The PDK used here is IHP SG13G2 with a modified .lib file: the timing, capacitance and power values were changed, while the .lef, .gds and wire RC files are unchanged. All results below are for the modified .lib, and differ from what the original PDK gives.

<file path="src/rtl/train_pkg.sv">
// Shared constants and types for the train-controller sensor path.
package train_pkg;

  localparam int DEBOUNCE_CYCLES_DEFAULT = 4;
  localparam int N_SENSORS_DEFAULT       = 4;

  // Width needed to index n items, never less than one bit.
  function automatic int idWidth(input int n);
    return (n <= 1) ? 1 : $clog2(n);
  endfunction

  localparam int SENSOR_ID_W = idWidth(N_SENSORS_DEFAULT);

  // Sensor index as seen by the controller.
  typedef logic [SENSOR_ID_W-1:0] sensor_idx_t;

endpackage

</file>
<file path="src/rtl/sensor_debounce.sv">
// One track-sensor channel: two-flop synchronizer, debounce counter and a
// single-cycle pulse on the edge where the debounced level goes 0 -> 1.
module sensor_debounce
  import train_pkg::*;
#(
  parameter int DEBOUNCE_CYCLES = DEBOUNCE_CYCLES_DEFAULT
) (
  input  logic clk_i,
  input  logic rst_i,
  input  logic raw_i,
  output logic stable_o,
  output logic rise_o
);

  localparam int CNT_W = (DEBOUNCE_CYCLES <= 1) ? 1 : $clog2(DEBOUNCE_CYCLES);
  localparam logic [CNT_W-1:0] CNT_LAST = CNT_W'(DEBOUNCE_CYCLES - 1);

  logic             sync1_q;
  logic             sync2_q;
  logic             stable_q;
  logic             stable_d;
  logic [CNT_W-1:0] cnt_q;
  logic [CNT_W-1:0] cnt_d;

  // Bring the asynchronous contact into the clock domain.
  always_ff @(posedge clk_i) begin
    if (rst_i) begin
      sync1_q <= 1'b0;
      sync2_q <= 1'b0;
    end else begin
      sync1_q <= raw_i;
      sync2_q <= sync1_q;
    end
  end

  // Count consecutive disagreements; any agreement restarts the count.
  always_comb begin
    stable_d = stable_q;
    cnt_d    = cnt_q;
    if (sync2_q == stable_q) begin
      cnt_d = '0;
    end else if (cnt_q == CNT_LAST) begin
      stable_d = sync2_q;
      cnt_d    = '0;
    end else begin
      cnt_d = cnt_q + CNT_W'(1);
    end
  end

  // Debounced level and counter registers.
  always_ff @(posedge clk_i) begin
    if (rst_i) begin
      stable_q <= 1'b0;
      cnt_q    <= '0;
    end else begin
      stable_q <= stable_d;
      cnt_q    <= cnt_d;
    end
  end

  assign stable_o = stable_q;
  assign rise_o   = stable_d & ~stable_q;

endmodule

</file>
<file path="src/rtl/train_sensor_conditioner.sv">
// Turns N bouncy track contacts into a queue of one-at-a-time rise events
// for the train controller, lowest sensor index served first.
module train_sensor_conditioner
  import train_pkg::*;
#(
  parameter  int N_SENSORS       = N_SENSORS_DEFAULT,
  parameter  int DEBOUNCE_CYCLES = DEBOUNCE_CYCLES_DEFAULT,
  localparam int ID_W            = idWidth(N_SENSORS)
) (
  input  logic                 clk,
  input  logic                 rst,
  input  logic [N_SENSORS-1:0] sensor_raw,
  input  logic                 ack,
  output logic                 y,
  output logic [ID_W-1:0]      sensor_id,
  output logic [N_SENSORS-1:0] sensor_stable,
  output logic                 overrun
);

  logic [N_SENSORS-1:0] riseVec;
  logic [N_SENSORS-1:0] ackSel;
  logic [N_SENSORS-1:0] pending_q;
  logic [N_SENSORS-1:0] pending_d;
  logic                 overrun_q;
  logic                 overrun_d;

  for (genvar g = 0; g < N_SENSORS; g++) begin : gChannel
    sensor_debounce #(
      .DEBOUNCE_CYCLES(DEBOUNCE_CYCLES)
    ) uDebounce (
      .clk_i   (clk),
      .rst_i   (rst),
      .raw_i   (sensor_raw[g]),
      .stable_o(sensor_stable[g]),
      .rise_o  (riseVec[g])
    );
  end

  // Present the lowest pending index and decode which flag an ack retires.
  always_comb begin
    y         = |pending_q;
    sensor_id = '0;
    ackSel    = '0;
    for (int i = N_SENSORS - 1; i >= 0; i--) begin
      if (pending_q[i]) begin
        sensor_id = ID_W'(i);
      end
    end
    for (int i = 0; i < N_SENSORS; i++) begin
      ackSel[i] = ack & y & (sensor_id == ID_W'(i));
    end
  end

  // Retire the acked flag, latch new rises, and flag a rise on a busy channel.
  always_comb begin
    pending_d = pending_q;
    overrun_d = overrun_q;
    for (int i = 0; i < N_SENSORS; i++) begin
      if (ackSel[i]) begin
        pending_d[i] = 1'b0;
      end
      if (riseVec[i]) begin
        if (pending_q[i] && !ackSel[i]) begin
          overrun_d = 1'b1;
        end
        pending_d[i] = 1'b1;
      end
    end
  end

  // Pending flags and the sticky overrun flag.
  always_ff @(posedge clk) begin
    if (rst) begin
      pending_q <= '0;
      overrun_q <= 1'b0;
    end else begin
      pending_q <= pending_d;
      overrun_q <= overrun_d;
    end
  end

  assign overrun = overrun_q;

endmodule

</file>
<file path="config.mk">
export PLATFORM = ihp-sg13g2
export DESIGN_NAME = train_sensor_conditioner
export DESIGN_NICKNAME = d
export VERILOG_FILES = /design/src/rtl/train_pkg.sv /design/src/rtl/sensor_debounce.sv /design/src/rtl/train_sensor_conditioner.sv
export SDC_FILE = /design/constraint.sdc
export NUM_CORES = 1
export LEC_CHECK = 0
export ABC_CLOCK_PERIOD_IN_PS = 800
export BUFFER_PORTS_ARGS = -buffer_cell sg13g2_buf_2
export CORE_AREA = 35 35 98 101
export DETAILED_ROUTE_END_ITERATION = 16
export DIE_AREA = 0 0 133 136
export GPL_TIMING_DRIVEN = 0
export HOLD_SLACK_MARGIN = 0.05
export LIB_FILES = /design/modified/sg13g2_stdcell_typ_1p20V_25C.lib
export PLACE_DENSITY = 0.74
export SYNTH_ARGS = -nofsm -noshare
export SYNTH_HDL_FRONTEND = slang
export SYNTH_SLANG_ARGS = --single-unit
</file>
<file path="constraint.sdc">
create_clock -name clk -period 0.8 [get_ports clk]
set_input_delay 0.24 -clock clk [delete_from_list [all_inputs] [get_ports clk]]
set_output_delay 0.24 -clock clk [all_outputs]
set_load 0.01 [all_outputs]
</file>
<file path="ihp-sg13g2_excerpts/config.mk">
# From ihp-sg13g2/config.mk (excerpt)
# A value set with ?= is a default, which the design's own settings replace.
export DONT_USE_CELLS += \
sg13g2_lgcp_1 \
sg13g2_sighold \
sg13g2_slgcp_1 \
sg13g2_dfrbp_2
export IO_PLACER_V ?= Metal2
export IO_PLACER_H ?= Metal3
export CORE_MARGIN ?= 17.5
export PLACE_DENSITY ?= 0.65
export MIN_ROUTING_LAYER    ?= Metal2
export MAX_ROUTING_LAYER    ?= Metal5
</file>
<file path="ihp-sg13g2_excerpts/tech.lef">
# From ihp-sg13g2/lef/sg13g2_tech.lef (excerpt)
LAYER Metal2
  TYPE ROUTING ;
  DIRECTION VERTICAL ;
  PITCH 0.48 ;
  WIDTH 0.20 ;
END Metal2
LAYER Metal3
  TYPE ROUTING ;
  DIRECTION HORIZONTAL ;
  PITCH 0.42 ;
  WIDTH 0.20 ;
END Metal3
LAYER Metal4
  TYPE ROUTING ;
  DIRECTION VERTICAL ;
  PITCH 0.48 ;
  WIDTH 0.20 ;
END Metal4
LAYER Metal5
  TYPE ROUTING ;
  DIRECTION HORIZONTAL ;
  PITCH 0.42 ;
  WIDTH 0.20 ;
END Metal5
# From ihp-sg13g2/lef/sg13g2_stdcell.lef (excerpt)
SITE CoreSite
  CLASS CORE ;
  SIZE 0.48 BY 3.78 ;
END CoreSite
</file>
<file path="ihp-sg13g2_excerpts/setRC.tcl">
# From ihp-sg13g2/setRC.tcl (excerpt)
# kohm/um and pF/um, for estimates until the routed wires are extracted.
set_layer_rc -layer Metal2 -resistance 2.53519E-03 -capacitance 1.69121E-04
set_layer_rc -layer Metal3 -resistance 1.54329E-03 -capacitance 1.82832E-04
set_layer_rc -layer Metal4 -resistance 6.31424E-04 -capacitance 1.66454E-04
set_layer_rc -layer Metal5 -resistance 6.84051E-04 -capacitance 8.57431E-05
set_wire_rc -signal -resistance 2.07259E-03 -capacitance 1.73072E-04
set_wire_rc -clock -resistance 2.48603E-03 -capacitance 1.44812E-04
</file>
<file path="ihp-sg13g2_excerpts/modified/cells.lib">
/* modified .lib (not the original values) */
/* Excerpt of the modified library that the flow read. Cells: for some kinds of gate, the type with
   the most total area after synthesis (run 1). It also covers part of the worst setup path after
   layout (run 1). Delay tables are given for some arcs of that path, cut to the rows and columns
   near its slews and loads. Further tables are examples, with their first few index points only.
   Everything else is left out. */
/* /design/modified/sg13g2_stdcell_typ_1p20V_25C.lib (modified) */
library (sg13g2_stdcell_typ_1p20V_25C) {
  delay_model : table_lookup;
  capacitive_load_unit (1,pf);
  leakage_power_unit : "1pW";
  time_unit : "1ns";
  voltage_unit : "1V";
  input_threshold_pct_fall : 50;
  input_threshold_pct_rise : 50;
  nom_voltage : 1.2;
  output_threshold_pct_fall : 50;
  output_threshold_pct_rise : 50;
  slew_lower_threshold_pct_fall : 20;
  slew_lower_threshold_pct_rise : 20;
  slew_upper_threshold_pct_fall : 80;
  slew_upper_threshold_pct_rise : 80;
  power_lut_template (POWER_7x7ds1) {
    variable_1 : input_transition_time;
    variable_2 : total_output_net_capacitance;
  }
  lu_table_template (TIMING_DELAY_7x7ds1) {
    variable_1 : input_net_transition;
    variable_2 : total_output_net_capacitance;
  }
  power_lut_template (passive_POWER_7x1ds1) {
    variable_1 : input_transition_time;
  }
  cell (sg13g2_a21oi_1) {
    area : 9.072;
    cell_leakage_power : 143.096;
    pin (Y) {
      direction : "output";
      function : "!((A1*A2)+B1)";
      timing () {
        related_pin : "A1";
        timing_sense : negative_unate;
        timing_type : combinational;
        cell_rise (TIMING_DELAY_7x7ds1) {
          index_1 ("0.0186, 0.0966");
          index_2 ("0.001, 0.0234");
          values ( \
            "0.0262697, 0.100074", \
            "0.0406828, 0.118251" \
          );
        }
      }
    }
    pin (A1) {
      direction : "input";
      capacitance : 0.00277281;
      rise_capacitance : 0.00274705;
      fall_capacitance : 0.00279857;
    }
    pin (A2) {
      direction : "input";
      capacitance : 0.00280553;
      rise_capacitance : 0.00284815;
      fall_capacitance : 0.00276291;
    }
    pin (B1) {
      direction : "input";
      capacitance : 0.00264803;
      rise_capacitance : 0.0027129;
      fall_capacitance : 0.00258317;
    }
  }
  cell (sg13g2_buf_1) {
    area : 7.2576;
    cell_leakage_power : 164.372;
    pin (X) {
      direction : "output";
      function : "A";
    }
    pin (A) {
      direction : "input";
      capacitance : 0.00215022;
      rise_capacitance : 0.00217809;
      fall_capacitance : 0.00212235;
    }
  }
  cell (sg13g2_buf_2) {
    area : 9.072;
    pin (X) {
      direction : "output";
      function : "A";
      timing () {
        related_pin : "A";
        timing_sense : positive_unate;
        timing_type : combinational;
        cell_rise (TIMING_DELAY_7x7ds1) {
          index_1 ("0.0186, 0.0966");
          index_2 ("0.001, 0.0468");
          values ( \
            "0.0487794, 0.109796", \
            "0.0813523, 0.143309" \
          );
        }
      }
    }
    pin (A) {
      direction : "input";
      capacitance : 0.0024883;
      rise_capacitance : 0.00252985;
      fall_capacitance : 0.00244674;
    }
  }
  cell (sg13g2_dfrbpq_1) {
    area : 48.9888;
    cell_leakage_power : 648.355;
    pin (Q) {
      direction : "output";
      function : "IQ";
    }
    pin (CLK) {
      direction : "input";
      capacitance : 0.00210496;
      rise_capacitance : 0.00225671;
      fall_capacitance : 0.00192791;
      internal_power () {
        rise_power (passive_POWER_7x1ds1) {
          index_1 ("0.0186, 0.0966, 0.174");
          values ( \
            "0.0109363, 0.0105539, 0.01058" \
          );
        }
      }
    }
    pin (D) {
      direction : "input";
      capacitance : 0.00107891;
      rise_capacitance : 0.00107124;
      fall_capacitance : 0.00108659;
    }
    pin (RESET_B) {
      direction : "input";
      capacitance : 0.00386586;
      rise_capacitance : 0.00387341;
      fall_capacitance : 0.00385957;
    }
    ff (IQ,IQN) {
      clear : "RESET_B'";
      clocked_on : "CLK";
      next_state : "D";
    }
  }
  cell (sg13g2_dfrbpq_2) {
    area : 50.8032;
    pin (Q) {
      direction : "output";
      function : "IQ";
      timing () {
        related_pin : "CLK";
        timing_sense : non_unate;
        timing_type : rising_edge;
        cell_fall (TIMING_DELAY_7x7ds1) {
          index_1 ("0.0186, 0.0966, 0.174");
          index_2 ("0.001, 0.0468");
          values ( \
            "0.15512, 0.213127", \
            "0.190067, 0.248007", \
            "0.21361, 0.271545" \
          );
        }
      }
    }
    pin (CLK) {
      direction : "input";
      capacitance : 0.00211209;
      rise_capacitance : 0.00226409;
      fall_capacitance : 0.00193474;
    }
    pin (D) {
      direction : "input";
      capacitance : 0.00108169;
      rise_capacitance : 0.00107413;
      fall_capacitance : 0.00108926;
    }
    pin (RESET_B) {
      direction : "input";
      capacitance : 0.00389935;
      rise_capacitance : 0.00390722;
      fall_capacitance : 0.00389279;
    }
    ff (IQ,IQN) {
      clear : "RESET_B'";
      clocked_on : "CLK";
      next_state : "D";
    }
  }
  cell (sg13g2_inv_1) {
    area : 5.4432;
    cell_leakage_power : 98.915;
    pin (Y) {
      direction : "output";
      function : "!(A)";
      timing () {
        related_pin : "A";
        timing_sense : negative_unate;
        timing_type : combinational;
        cell_rise (TIMING_DELAY_7x7ds1) {
          index_1 ("0.0186, 0.0966, 0.174");
          index_2 ("0.001, 0.0234, 0.039");
          values ( \
            "0.0201534, 0.083199, 0.125574", \
            "0.0390367, 0.124831, 0.168895", \
            "0.0484701, 0.157809, 0.207012" \
          );
        }
      }
    }
    pin (A) {
      direction : "input";
      capacitance : 0.00235131;
      rise_capacitance : 0.00239374;
      fall_capacitance : 0.00230888;
    }
  }
  cell (sg13g2_nand2_1) {
    area : 7.2576;
    cell_leakage_power : 115.369;
    pin (Y) {
      direction : "output";
      function : "!(A*B)";
      timing () {
        related_pin : "A";
        timing_sense : negative_unate;
        timing_type : combinational;
        cell_rise (TIMING_DELAY_7x7ds1) {
          index_1 ("0.0186, 0.0966");
          index_2 ("0.001, 0.0234");
          values ( \
            "0.013858, 0.0529848", \
            "0.0266604, 0.0790029" \
          );
        }
      }
    }
    pin (A) {
      direction : "input";
      capacitance : 0.0024819;
      rise_capacitance : 0.00251777;
      fall_capacitance : 0.00244603;
    }
    pin (B) {
      direction : "input";
      capacitance : 0.00256118;
      rise_capacitance : 0.00266259;
      fall_capacitance : 0.00245977;
    }
  }
  cell (sg13g2_nor2_2) {
    area : 10.8864;
    pin (Y) {
      direction : "output";
      function : "!(A+B)";
      timing () {
        related_pin : "A";
        timing_sense : negative_unate;
        timing_type : combinational;
        cell_rise (TIMING_DELAY_7x7ds1) {
          index_1 ("0.0186, 0.0966");
          index_2 ("0.001, 0.0234, 0.039");
          values ( \
            "0.0283641, 0.0764662, 0.109123", \
            "0.0451642, 0.0985666, 0.131797" \
          );
        }
      }
    }
    pin (A) {
      direction : "input";
      capacitance : 0.00423642;
      rise_capacitance : 0.00420305;
      fall_capacitance : 0.0042698;
    }
    pin (B) {
      direction : "input";
      capacitance : 0.00409115;
      rise_capacitance : 0.00419832;
      fall_capacitance : 0.00398398;
    }
  }
  cell (sg13g2_nor2b_1) {
    area : 9.072;
    cell_leakage_power : 359.512;
    pin (Y) {
      direction : "output";
      function : "!(A+!B_N)";
      internal_power () {
        related_pin : "B_N";
        rise_power (POWER_7x7ds1) {
          index_1 ("0.0186, 0.0966, 0.174");
          index_2 ("0.001, 0.0234");
          values ( \
            "0.00357999, 0.00371722", \
            "0.00349824, 0.0036739", \
            "0.00347088, 0.00363222" \
          );
        }
      }
    }
    pin (A) {
      direction : "input";
      capacitance : 0.00213414;
      rise_capacitance : 0.00218809;
      fall_capacitance : 0.00208019;
    }
    pin (B_N) {
      direction : "input";
      capacitance : 0.00165413;
      rise_capacitance : 0.00167617;
      fall_capacitance : 0.00163209;
    }
  }
  cell (sg13g2_nor2b_2) {
    area : 12.7008;
    pin (Y) {
      direction : "output";
      function : "!(A+!B_N)";
      timing () {
        related_pin : "B_N";
        timing_sense : positive_unate;
        timing_type : combinational;
        cell_rise (TIMING_DELAY_7x7ds1) {
          index_1 ("0.0186, 0.0966");
          index_2 ("0.001, 0.0468");
          values ( \
            "0.0565613, 0.154067", \
            "0.0839405, 0.181531" \
          );
        }
      }
    }
    pin (A) {
      direction : "input";
      capacitance : 0.0041403;
      rise_capacitance : 0.00425443;
      fall_capacitance : 0.00402619;
    }
    pin (B_N) {
      direction : "input";
      capacitance : 0.00195674;
      rise_capacitance : 0.00198926;
      fall_capacitance : 0.00192422;
    }
  }
  cell (sg13g2_or3_1) {
    area : 12.7008;
    cell_leakage_power : 310.904;
    pin (X) {
      direction : "output";
      function : "(A+B+C)";
      timing () {
        related_pin : "A";
        timing_sense : positive_unate;
        timing_type : combinational;
        cell_rise (TIMING_DELAY_7x7ds1) {
          index_1 ("0.0186, 0.0966, 0.174");
          index_2 ("0.001, 0.0234, 0.039");
          values ( \
            "0.0464806, 0.0951818, 0.126653", \
            "0.0759182, 0.124903, 0.156346", \
            "0.0959321, 0.145704, 0.177119" \
          );
        }
      }
    }
    pin (A) {
      direction : "input";
      capacitance : 0.00241263;
      rise_capacitance : 0.00242247;
      fall_capacitance : 0.0024028;
    }
    pin (B) {
      direction : "input";
      capacitance : 0.0023507;
      rise_capacitance : 0.00238487;
      fall_capacitance : 0.00231652;
    }
    pin (C) {
      direction : "input";
      capacitance : 0.00223486;
      rise_capacitance : 0.00232443;
      fall_capacitance : 0.00214531;
    }
  }
  cell (sg13g2_tiehi) {
    area : 7.2576;
    cell_leakage_power : 137.036;
    pin (L_HI) {
      direction : "output";
      function : "1";
    }
  }
  cell (sg13g2_xnor2_1) {
    area : 14.5152;
    cell_leakage_power : 531.714;
    pin (Y) {
      direction : "output";
      function : "!(A^B)";
      timing () {
        related_pin : "A";
        timing_sense : non_unate;
        timing_type : combinational;
        cell_rise (TIMING_DELAY_7x7ds1) {
          index_1 ("0.0186, 0.0966, 0.174");
          index_2 ("0.001, 0.0234, 0.039");
          values ( \
            "0.0315497, 0.108121, 0.160281", \
            "0.0475239, 0.126778, 0.17915", \
            "0.0574474, 0.142893, 0.195717" \
          );
        }
      }
      internal_power () {
        related_pin : "B";
        rise_power (POWER_7x7ds1) {
          index_1 ("0.0186, 0.0966");
          index_2 ("0.001, 0.0234, 0.039");
          values ( \
            "0.00620463, 0.00617885, 0.00603808", \
            "0.00594163, 0.00606459, 0.00603471" \
          );
        }
      }
    }
    pin (A) {
      direction : "input";
      capacitance : 0.00410391;
      rise_capacitance : 0.00412814;
      fall_capacitance : 0.00407968;
    }
    pin (B) {
      direction : "input";
      capacitance : 0.00371447;
      rise_capacitance : 0.00373002;
      fall_capacitance : 0.00369892;
    }
  }
}
</file>
# results with the modified .lib
# Yosys cells after proc, flatten, opt, wreduce, memory -nomap -nowiden
# Cells that the tools add are included.
# classes
n_div	0
n_shift	0
eq_ne	11
n_mux	28
order_cmp	0
n_reduce_logical	18
mul	0
n_bitwise	13
n_addsub	4
# ops
cell	n
two-way mux 1 bit	24
equality test 2 bit, second input constant	6
OR reduction 3 bit	4
bitwise AND 1 bit	9
adder 2 x 1 -> 2 bit, second input constant	4
two-way mux 2 bit	4
nonzero test 2 bit	4
equality test 1 bit	4
logical AND 1 bit	4
logical NOT 1 bit	4
inverter 1 bit	4
OR reduction 4 bit	1
equality test 2 x 1 -> 1 bit, second input constant	1
logical NOT 2 bit	1
# word_totals
mem_bits_ro	0
register_bits	25
wordCells	95
ram_bits	0
latch_bits	0
mem_count	0

# Depth between registers and ports, before layout
# Gate-level depths: netlist (run 1).
# depth
word_depth	16
depth_mapped	4
ltp_nobuf	4

# Hierarchy
# Synthesis (run 1) repeated with hierarchy kept, for this count alone.
# unflattened
cells_unflattened	104
area_unflattened_um2	1986.7
# by_module_without_submodules
module	cells_each	seq_area_each_um2	area_each_um2	instances
sensor_debounce	18	244.9	379.2	4
train_sensor_conditioner	32	244.9	469.9	1

# Worst setup path after synthesis (run 1)
# OpenSTA, ideal clock, no wires.
# synth_timing
path_type	reg2out
start	reg pending_q[1]
end	out sensor_id[1]
t_arrival_ps	317
stages_incl_launch_ff	3
path_slack_ps	243
cell_sequence	dfrbpq_1 nor2_1 nor2b_1
# synth_via
elab_chain_cells	2
# synth_rtl
element	line_no	text
start, declared	train_sensor_conditioner.sv:22	logic [N_SENSORS-1:0] pending_q;
start signal, assigned	train_sensor_conditioner.sv:77	pending_q <= pending_d;
two-way mux 2 bit (2 in a row)	train_sensor_conditioner.sv:45	if (pending_q[i]) begin
end, declared	train_sensor_conditioner.sv:15	output logic [ID_W-1:0] sensor_id,
# Every way passes these cells.

# Worst setup path in the final report (run 1)
# Ends and elaborated chain as after synthesis.

# Use of the excerpt's cells after synthesis (run 1)
# synth_cell_usage
lib_cell	n	total_area_um2
dfrbpq_1	25	1224.7
xnor2_1	8	116.1
nor2b_1	10	90.7
a21oi_1	9	81.6
nand2_1	8	58.1
inv_1	6	32.7
buf_1	4	29.0
buf_2	2	18.1
nor2b_2	1	12.7
or3_1	1	12.7
tiehi	1	7.3
types not in the excerpt (10)	31	312.0
all cells	106	1995.8

# Slew, load and delay along the final worst setup path (run 1)
# Extracted parasitics: loads include the wires, and delays are computed at the effective capacitance, not at the whole load.
# layout_launch
path_type	reg2out
launch_clk_at_ns	0.1616
# layout_arcs
lib_cell	arc	edges	input_wire_delay_ns	input_transition_ns	fanout	load_pF	cell_delay_ns	t_out_ns
dfrbpq_2	CLK->Q	rise->fall	0.0000	0.0502	3	0.0153	0.1872	0.3488
nor2_2	A->Y	fall->rise	0.0003	0.0339	3	0.0085	0.0482	0.3973
nor2b_2	B_N->Y	rise->rise	0.0001	0.0381	1	0.0035	0.0687	0.4661
buf_2	A->X	rise->rise	0.0000	0.0241	1	0.0142	0.0686	0.5347
# layout_path_end
t_arrival_ns	0.5350
required_ns	0.5600
path_slack_ns	0.0250

# results with the modified .lib
==> flow_summary_export.csv, run 1 <==
group,metric,value,unit
run_status,status,"finished, final reports clean",
power,power_frac_clock,18.0,%
synthesis,synth_comb_area_leader,"simple AND/OR/NAND/NOR gates",
critical_path,crit_type,"reg2out",
synthesis,ys_seq_area_share,61.4,%
sta,fin_ws,0.0250,ns
synthesis,synth-compound-area-share,5.36,%
clocking,root_buffer,"buf_2",
power,pwr-share-comb,2.8,%
sta,setup_violations,0,
critical_path,cp_max_fo,3,
grt,grt_pass1_wl,4910,um
clocking,cts.sinks,25,
synthesis,syn_area,2000,um2
power,intPower,1.89,mW
synthesis,ys_ff_latch,25,
critical_path,reg2reg_slack,0.19,ns
sta,period_share,96.9,%
routing,wirelength,3210,um
floorplan,die-area,18100,um2
critical_path,startpoint_type,"flop",
sta,rsz0062_at_grt,"yes",
synthesis,synth_area_leaders,"dfrbpq_1 (61%), xnor2_1 (5.8%), nor2b_1 (4.5%)",
place,hpwl,2460,um
routing,vias,782,
final_layout,layout.nets,165,
final_layout,layout_commonest_cell,"tiehi",
grt,track_usage,2.54,%
routing,dr.first_iter.drc_count,20,
clocking,cts_tree,"built",
floorplan,die_w,133,um
routing,drc_errors,0,
power,pwr-share-seq,79.2,%
sta,drv_fanout,0,
clocking,cts_buffers,5,
power,leakagePower,198,nW
synthesis,yosys_warnings,1,
critical_path,r2r-start,"pending_q[0]$_SDFFE_PP0P_",
floorplan,start_util,52.5,%
synthesis,synth_top_area_share,61.4,%
final_layout,syn2layout_area_growth,23.1,%
sta,hold_violations,0,
grt,grt_pass1_vias,786,
job,maxCapViolations,0,
grt,grt_overflow_total,0,
sta,fin_crit,0.775,ns
floorplan,core,3800,um2
min_path,hold_path_end,"gChannel[1].uDebounce.sync1_q$_SDFF_PP0_",
routing,viasPerCell,4.92,
floorplan,io_pins,15,
floorplan,die_h,136,um
synthesis,synth_mux_area_share,0,%
routing,ant_nets,0,
synthesis,synth_area_leader_cell,"dfrbpq_1",
final_layout,num_antenna_cells,0,
place,place_area,2310,um2
power,switchingPower,0.258,mW
synthesis,synthSimpleGateAreaFrac,23.1,%
critical_path,slowest_stage,"dfrbpq_2",
final_layout,final_area,2460,um2
min_path,min_path_cells,2,
critical_path,cp-end-kind,"primary output",
clocking,clock_path_buffers,2,
synthesis,ys_types,21,
min_path,hp-class,"in2reg",
sta,slew_violations,0,
critical_path,rr_worst_depth,6,
critical_path,required,0.56,ns
routing,routedWlPerCell,20.2,um
place,numPortBuffers,14,
critical_path,path_cells,"nor2_2 -> nor2b_2 -> buf_2",
critical_path,slowest_delay,0.19,ns
power,swShare,12.0,%
final_layout,drive_above_1_share,24.5,%
power,cellPowerDensity,872,nW/um2
final_layout,final_cell_mix,"tiehi (25), buf_2 (21), dfrbpq_1 (20)",
grt,antenna_found_initial,0,
floorplan,fp-row-count,16,
synthesis,synth-main-ff-cell,"dfrbpq_1",
grt,grt_max_degree,9,
sta,fmax,1.29,GHz
floorplan,tap_cells,0,
clocking,path_clk_slew,0.05,ns
routing,first_pass_iters,4,
clocking,htreeDepth,2,
power,ir_worst_vdd,0.00872,V
synthesis,syn_inst,106,
place,gp_congestion,0.477,
synthesis,synth_xor_area_share,5.82,%
clocking,clkLatencyLatePin,0.16,ns
sta,worst_pin_slew,0.141,ns
min_path,worstHoldStart,"sensor_raw[1]",
critical_path,crit_arrival,0.53,ns
sta,maxSlewHeadroom,94.4,%
sta,fin_worst_skew,0.00274,ns
synthesis,synth_area_per_cell,18.8,um2
critical_path,r2r_end,"overrun$_SDFF_PP0_",
place,place_ws,0.0560,ns
==> synthesized netlist by cell type, types with 2 or more instances <==
| master | instances |
|---|---|
| nand2b_1 | 3 |
| nand3_1 | 4 |
| inv_1 | 6 |
| nor2_1 | 7 |
| a21oi_1 | 9 |
| xnor2_1 | 8 |
| nor4_2 | 2 |
| buf_2 | 2 |
| nor3_1 | 10 |
| dfrbpq_1 | 25 |
| nor2b_1 | 10 |
| buf_1 | 4 |
| nand2_1 | 8 |
==> worst max-delay path by stage <==
stage,cells past startpoint,endpoint,slack [ns],startpoint
6_report,3,sensor_id[1],0.03,pending_q[1]$_SDFFE_PP0P_
5_1_grt,3,sensor_id[1],-0.03,pending_q[1]$_SDFFE_PP0P_
4_1_cts,4,sensor_id[0],0.0001,pending_q[2]$_SDFFE_PP0P_
3_5_place_dp,4,gChannel[0].uDebounce.cnt_q[0]$_SDFF_PP0_,0.06,rst
3_3_place_gp,3,gChannel[0].uDebounce.cnt_q[0]$_SDFF_PP0_,0.16,rst
2_1_floorplan,2,sensor_id[1],0.24,pending_q[1]$_SDFFE_PP0P_
==> what timing repair did <==
item / 4_1_cts / 5_1_grt
pin swaps: 1 / 1
hold endpoints to repair: 0 / 0
cloned: 0 / 0
setup buffers: 4 / 1
hold buffers: 0 / 0
gates resized for setup: 3 / 9
setup endpoints to repair: 2 / 5
==> registers in the layout (all words and copies together) (netlist names) <==
name / count
gChannel.uDebounce.cnt_q: 8
gChannel.uDebounce.stable_o: 4
gChannel.uDebounce.sync2_q: 4
gChannel.uDebounce.sync1_q: 4
overrun: 1
pending_q: 4
==> critical path, delay by kind of cell (launching register included) <==
family                 cells  cell delay [ns]
AND/OR/NAND/NOR            2             0.12
buffers and inverters      1             0.07
flip-flops                 1             0.19
==> cells by family (layout without fill, tap and decap cells) <==
logic type	count (synthesis)	count (layout)
buffers and inverters	12	41
AOI/OAI and AO/OA	11	11
and+or+nand+nor	49	49
DFF	25	25
other	1	25
xor gates and xnor gates	8	8
==> per-layer routing <==
metal | vias up | GRT usage [%] | wire, um
Metal5 | - | 0 | 0
Metal4 | 0 | 0 | 37
Metal2 | 328 | 6.57 | 1830
Metal1 | 443 | - | -
Metal3 | 11 | 3.91 | 1340
==> per-stage QoR <==
step / utilization [%] / hold WS [ns] / instances / setup TNS (ns) / power, mW
final: 64.6 / 0.189 / 159 / 0 / 2.14
after global routing: 64.6 / 0.160 / 159 / -0.0470 / 2.21
after CTS: 63.5 / 0.179 / 158 / 0 / 2.16
after detailed placement: 60.8 / 0.214 / 146 / 0 / 1.78
after global placement: 60.4 / 0.213 / 144 / 0 / 1.77
after floorplan: - / 0.212 / 130 / 0 / 1.76
==> power groups by stage <==
stage / sequential, mW / combinational [mW] / clock, mW
floorplan: 1.72 / 0.0357 / 0
global placement: 1.72 / 0.0533 / 0
detailed placement: 1.72 / 0.0577 / 0
CTS: 1.70 / 0.0576 / 0.404
global route: 1.69 / 0.0677 / 0.447
finish: 1.70 / 0.0590 / 0.386
==> cell type report <==
| class | instances | area, um2 |
|---|---|---|
| inverter | 6 | 34.5 |
| fill | 204 | 1350 |
| buffer | 6 | 47.2 |
| timing repair buffer | 21 | 194 |
| tie | 25 | 181 |
| multi-input combinational | 68 | 699 |
| sequential | 25 | 1230 |
| clock buffer | 8 | 67.1 |
Note: power is estimated with default switching activity, not from simulation.
==> run 2: changes to the inputs <==
PLACE_DENSITY = 0.84   (was 0.74)
# results with the modified .lib
==> run 2 against run 1 <==
Against the previous run: first-iteration DRC count rose by 20%; via count fell by 3.7%; non-clock buffer count fell by 3; global-route usage barely moved; combinational power barely moved.
==> flow_summary_export.csv, run 2 (synthesis results as in run 1) <==
group,metric,value,unit
run_status,status,"finished, final reports clean",
clocking,root_buffer,"buf_2",
grt,busiest_layer,"Metal2",
power,swShare,11.9,%
job,maxCapViolations,0,
final_layout,final_cell_mix,"tiehi (25), dfrbpq_1 (21), buf_2 (19)",
clocking,cts_buffers,5,
sta,maxSlewHeadroom,94.2,%
grt,grt_pass1_vias,815,
routing,dr_wl_metal4,33,um
routing,wirelength,3140,um
floorplan,die_w,133,um
sta,period_share,97.8,%
final_layout,largest_register,"gChannel.uDebounce.cnt_q",
place,hpwl,2520,um
sta,fin_worst_skew,0.00282,ns
sta,drv_fanout,0,
grt,grt_pass1_wl,4980,um
sta,rsz0062_at_grt,"yes",
place,numPortBuffers,14,
clocking,path_clk_slew,0.06,ns
floorplan,start_util,52.5,%
routing,dr.first_iter.drc_count,24,
grt,antenna_found_initial,0,
power,ir_worst_vdd,0.00504,V
sta,fin_crit,0.783,ns
grt,grt_max_degree,9,
final_layout,largest_reg_flops,8,
floorplan,die_h,136,um
grt,grt_util_metal2,7.18,%
routing,ant_nets,0,
critical_path,slowest_stage,"dfrbpq_2",
floorplan,fp-row-count,16,
clocking,cts.sinks,25,
final_layout,fin_util,64.3,%
floorplan,die-area,18100,um2
routing,first_pass_iters,3,
critical_path,slowest_delay,0.19,ns
grt,grt_use_metal3,3.42,%
grt,track_usage,2.53,%
clocking,htreeDepth,2,
sta,setup_violations,0,
floorplan,core,3800,um2
power,pwr-share-seq,79.3,%
critical_path,crit_arrival,0.54,ns
critical_path,path_cells,"nor2_2 -> nor2b_2 -> buf_8",
critical_path,crit_type,"reg2out",
sta,fmax,1.28,GHz
sta,worst_pin_slew,0.144,ns
grt,grt_overflow_total,0,
routing,metal3_length,1140,um
final_layout,layout.nets,162,
grt,metal4_usage,0,%
clocking,clock_path_buffers,2,
critical_path,cp-end-kind,"primary output",
sta,holdWs,0.190,ns
floorplan,tap_cells,0,
routing,routedWlPerCell,20.1,um
critical_path,cp_max_fo,3,
place,gp_congestion,0.495,
routing,vias,753,
critical_path,path_buf_inv,1,
sta,slew_violations,0,
routing,drc_errors,0,
power,leakagePower,206,nW
clocking,clkLatencyLatePin,0.16,ns
final_layout,drive_above_1_share,23.1,%
sta,hold_violations,0,
power,intPower,1.88,mW
critical_path,startpoint_type,"flop",
critical_path,reg2reg_slack,0.24,ns
power,cellPowerDensity,876,nW/um2
min_path,hp-class,"in2reg",
routing,viasPerCell,4.83,
power,switchingPower,0.256,mW
final_layout,num_antenna_cells,0,
final_layout,syn2layout_area_growth,22.5,%
floorplan,io_pins,15,
power,power_frac_clock,17.9,%
critical_path,crit_family,"flip-flops",
clocking,cts_tree,"built",
final_layout,layout_commonest_cell,"tiehi",
power,pwr-share-comb,2.8,%
routing,wl_metal2,1960,um
critical_path,required,0.56,ns
## run 2: changes by cell type in the layout (fill, tap and decap cells not counted), sizes merged
cell  before  now
buf       35   32
## run 2: worst reg2reg max path: stages (launching register included)
cell and delay (ns):
dfrbpq_2 0.19, buf_1 0.06, inv_1 0.04, nor4_2 0.09, nor3_1 0.04, a21oi_2 0.03
## run 2: timing repair
item	4_1_cts	5_1_grt
setup buffers	2	0
hold buffers	0	0
endpoints found under the setup margin	2	5
pin swaps	0	1
resized for setup	3	7
## run 2: final timing paths
| path | start | end | cells after the start |
|---|---|---|---|
| setup reg to reg | pending_q[1]$_SDFFE_PP0P_ | overrun$_SDFF_PP0_ | 5 |
| hold / removal | sensor_raw[1] | gChannel[1].uDebounce.sync1_q$_SDFF_PP0_ | 2 |
| setup / recovery | pending_q[0]$_SDFFE_PP0P_ | sensor_id[1] | 3 |
| hold reg to reg | gChannel[1].uDebounce.sync1_q$_SDFF_PP0_ | gChannel[1].uDebounce.sync2_q$_SDFF_PP0_ | 1 |
## run 2: power groups by stage
stage               clock, mW  sequential [mW]  combinational, mW
floorplan                   0             1.72             0.0357
global placement            0             1.72             0.0525
detailed placement          0             1.72             0.0572
CTS                     0.401             1.70             0.0571
global route            0.440             1.69             0.0677
finish                  0.383             1.70             0.0592
## run 2: cell type report
cell class	count	area, um2
sequential	25	1230
clock buffer	8	67.1
tie	25	181
timing repair buffer	18	185
fill	195	1360
multi-input combinational	68	699
buffer	6	47.2
inverter	6	32.7
## run 2: layer usage
metal / up-vias / part of all wire [%]
Metal2: 311 / 62
Metal1: 436 / -
Metal3: 6 / 36
Metal4: 0 / 1.1
Metal5: - / 0
## run 2: per-stage QoR
stage	total power [mW]	worst slack (ns)	instance area, um2	instances	TNS [ns]
after global placement	1.77	0.174	2300	144	0
after floorplan	1.76	0.243	2170	130	0
after global routing	2.20	-0.0401	2440	156	-0.0869
after detailed placement	1.78	0.0746	2310	146	0
after CTS	2.15	-0.00329	2400	156	-0.00354
final	2.14	0.0174	2440	156	0
==> run 3: changes to the inputs <==
SYNTH_HIERARCHICAL = 1   (was not set)
# results with the modified .lib
==> run 3 against run 2 <==
Against the previous run: critical path depth unchanged; via count increased by 1.9%; count of clock-buffer cells in the layout unchanged; synthesized cell count is 1.9% lower; clock skew fell by 0.00098 ns; combinational power down 2%; cell area down 0.30%; hold slack worse by 0.00086 ns; register-to-register slack lost 0.07 ns; area after synthesis shrank 0.45%; clock power rose by 2%; wire length is 2.6% lower; critical path type unchanged.
==> flow_summary_export.csv, run 3 <==
group,metric,value,unit
power,leakagePower,208,nW
critical_path,cp-end-kind,"primary output",
synthesis,synth_most_common_cell,"dfrbpq_1",
sta,fmax,1.26,GHz
final_layout,final_area,2440,um2
grt,track_usage,2.44,%
synthesis,synth_top_area_share,61.6,%
synthesis,ys_types,16,
sta,maxSlewHeadroom,94.8,%
critical_path,required,0.56,ns
sta,fin_crit,0.794,ns
sta,period_share,99.2,%
sta,drv_fanout,0,
routing,viasPerCell,4.92,
final_layout,fin_util,64.1,%
sta,slew_violations,0,
floorplan,die-area,18100,um2
power,intPower,1.88,mW
grt,grt_max_degree,9,
final_layout,num_antenna_cells,0,
synthesis,synth_area_leader_cell,"dfrbpq_1",
clocking,cts_tree,"built",
synthesis,yosys_warnings,7,
power,swShare,12.3,%
critical_path,crit_arrival,0.55,ns
floorplan,die_h,136,um
synthesis,syn_inst,104,
place,numPortBuffers,14,
final_layout,syn2layout_area_growth,22.6,%
final_layout,final_cell_mix,"tiehi (25), dfrbpq_1 (21), buf_2 (18)",
clocking,cts.sinks,25,
place,gp_congestion,0.502,
synthesis,synth-main-ff-cell,"dfrbpq_1",
routing,dr.first_iter.drc_count,33,
clocking,path_clk_slew,0.05,ns
grt,grt_overflow_total,0,
critical_path,cp_max_fo,3,
final_layout,largest_reg_flops,8,
floorplan,fp-row-count,16,
routing,wl_metal2,1690,um
job,maxCapViolations,0,
synthesis,synth_common_cells,"dfrbpq_1 (25), nand2_1 (10), nor2b_1 (10)",
sta,hold_violations,0,
routing,wirelength,3060,um
floorplan,tap_cells,0,
sta,fin_worst_skew,0.00184,ns
floorplan,start_util,52.2,%
synthesis,synth_area_leaders,"dfrbpq_1 (62%), nor3_2 (6.6%), xnor2_1 (5.8%)",
routing,vias,767,
final_layout,layout_commonest_cell,"tiehi",
routing,drc_errors,0,
place,place_ws,-0.0732,ns
power,power,2.15,mW
final_layout,largest_register,"gChannel.uDebounce/cnt_q",
power,cellPowerDensity,881,nW/um2
power,power_frac_clock,18.3,%
grt,antenna_found_initial,0,
clocking,cts_buffers,5,
sta,worst_pin_slew,0.131,ns
clocking,clkLatencyLatePin,0.17,ns
synthesis,ys_seq_area_share,61.6,%
sta,fin_ws,0.00622,ns
power,pwr-share-comb,2.7,%
synthesis,ys_ff_latch,25,
sta,setup_violations,0,
place,place_area,2290,um2
run_status,status,"finished, final reports clean",
synthesis,synth_area_per_cell,19.1,um2
critical_path,startpoint_type,"flop",
final_layout,layout.nets,162,
synthesis,syn_area,1990,um2
floorplan,core,3800,um2
place,hpwl,2310,um
clocking,clock_path_buffers,2,
critical_path,crit_type,"reg2out",
clocking,htreeDepth,2,
floorplan,die_w,133,um
sta,rsz0062_at_grt,"yes",
routing,dr_wl_metal4,68,um
clocking,root_buffer,"buf_2",
power,ir_worst_vdd,0.00366,V
min_path,hp-class,"in2reg",
grt,grt_pass1_vias,763,
floorplan,io_pins,15,
final_layout,drive_above_1_share,23.7,%
grt,grt_pass1_wl,4610,um
routing,ant_nets,0,
routing,first_pass_iters,4,
routing,routedWlPerCell,19.6,um
power,switchingPower,0.265,mW
power,pwr-share-seq,79.0,%
routing,metal3_length,1300,um
run 3: cell count changes in the layout (fill, tap and decap cells not counted), sizes merged:
cell,change
nor3,+1
nand3,+1
and2,+2
nor2b,-1
or3,-1
a221oi,+1
nor4,-2
a21oi,-2
nand2,+1
nand2b,-2
nor2,+2
run 3: worst paths after layout:
check / cells past startpoint / slack, ns / startpoint / endpoint
max: 3 / 0.006 / pending_q[0]$_SDFFE_PP0P_ / sensor_id[1]
max reg2reg: 6 / 0.17 / pending_q[0]$_SDFFE_PP0P_ / overrun$_SDFF_PP0_
min: 2 / 0.19 / sensor_raw[3] / gChannel[3].uDebounce/sync1_q$_SDFF_PP0_
min reg2reg: 1 / 0.23 / gChannel[2].uDebounce/sync1_q$_SDFF_PP0_ / gChannel[2].uDebounce/sync2_q$_SDFF_PP0_
run 3: power by group through the flow:
stage | sequential, mW | clock, mW | combinational [mW]
after CTS | 1.70 | 0.409 | 0.0557
final | 1.70 | 0.392 | 0.0578
after detailed placement | 1.72 | 0 | 0.0554
after global routing | 1.69 | 0.450 | 0.0661
after global placement | 1.72 | 0 | 0.0498
after floorplan | 1.72 | 0 | 0.0289
run 3: cells by family (layout without fill, tap and decap cells):
kind of cell,count (synthesis),in the layout,synth area share (%)
compound gates,10,10,4.93
simple gates,50,50,24.1
flops,25,25,61.6
other cells,5,25,1.83
xor+xnor,8,8,5.84
buf+inv,6,38,1.64
run 3: final cells by class:
class / count / area [um2]
Multi-Input combinational cell: 68 / 708
Sequential cell: 25 / 1230
Inverter: 6 / 34.5
Clock buffer: 8 / 67.1
Tie cell: 25 / 181
Timing Repair Buffer: 24 / 214
Fill cell: 192 / 1370
run 3: timing repair:
action                                  in CTS  in global routing
setup buffers                                4                  2
resized for setup                            8                  2
endpoints found under the setup margin       3                  3
pin swaps                                    1                  0
hold buffers                                 0                  0
gates cloned                                 0                  0
run 3: worst max-delay path, cell delays in order (launching register included):
cell and delay (ns):
dfrbpq_2 0.18, nor2_2 0.06, nor2b_2 0.09, buf_8 0.06
run 3: metrics by stage:
stage / TNS [ns] / hold WS, ns / cells
CTS: -0.00570 / 0.173 / 154
global route: -0.0692 / 0.158 / 156
detailed placement: -0.506 / 0.214 / 142
floorplan: 0 / 0.210 / 124
global placement: 0 / 0.214 / 138
finish: 0 / 0.189 / 156
run 3: layer usage:
metal   vias up  part of all wire (%)  global-route usage (%)
Metal1      433                     -                       -
Metal2      325                    55                    6.36
Metal3        9                    43                    3.71
Metal4        0                   2.2                       0
Metal5        -                     0                       0
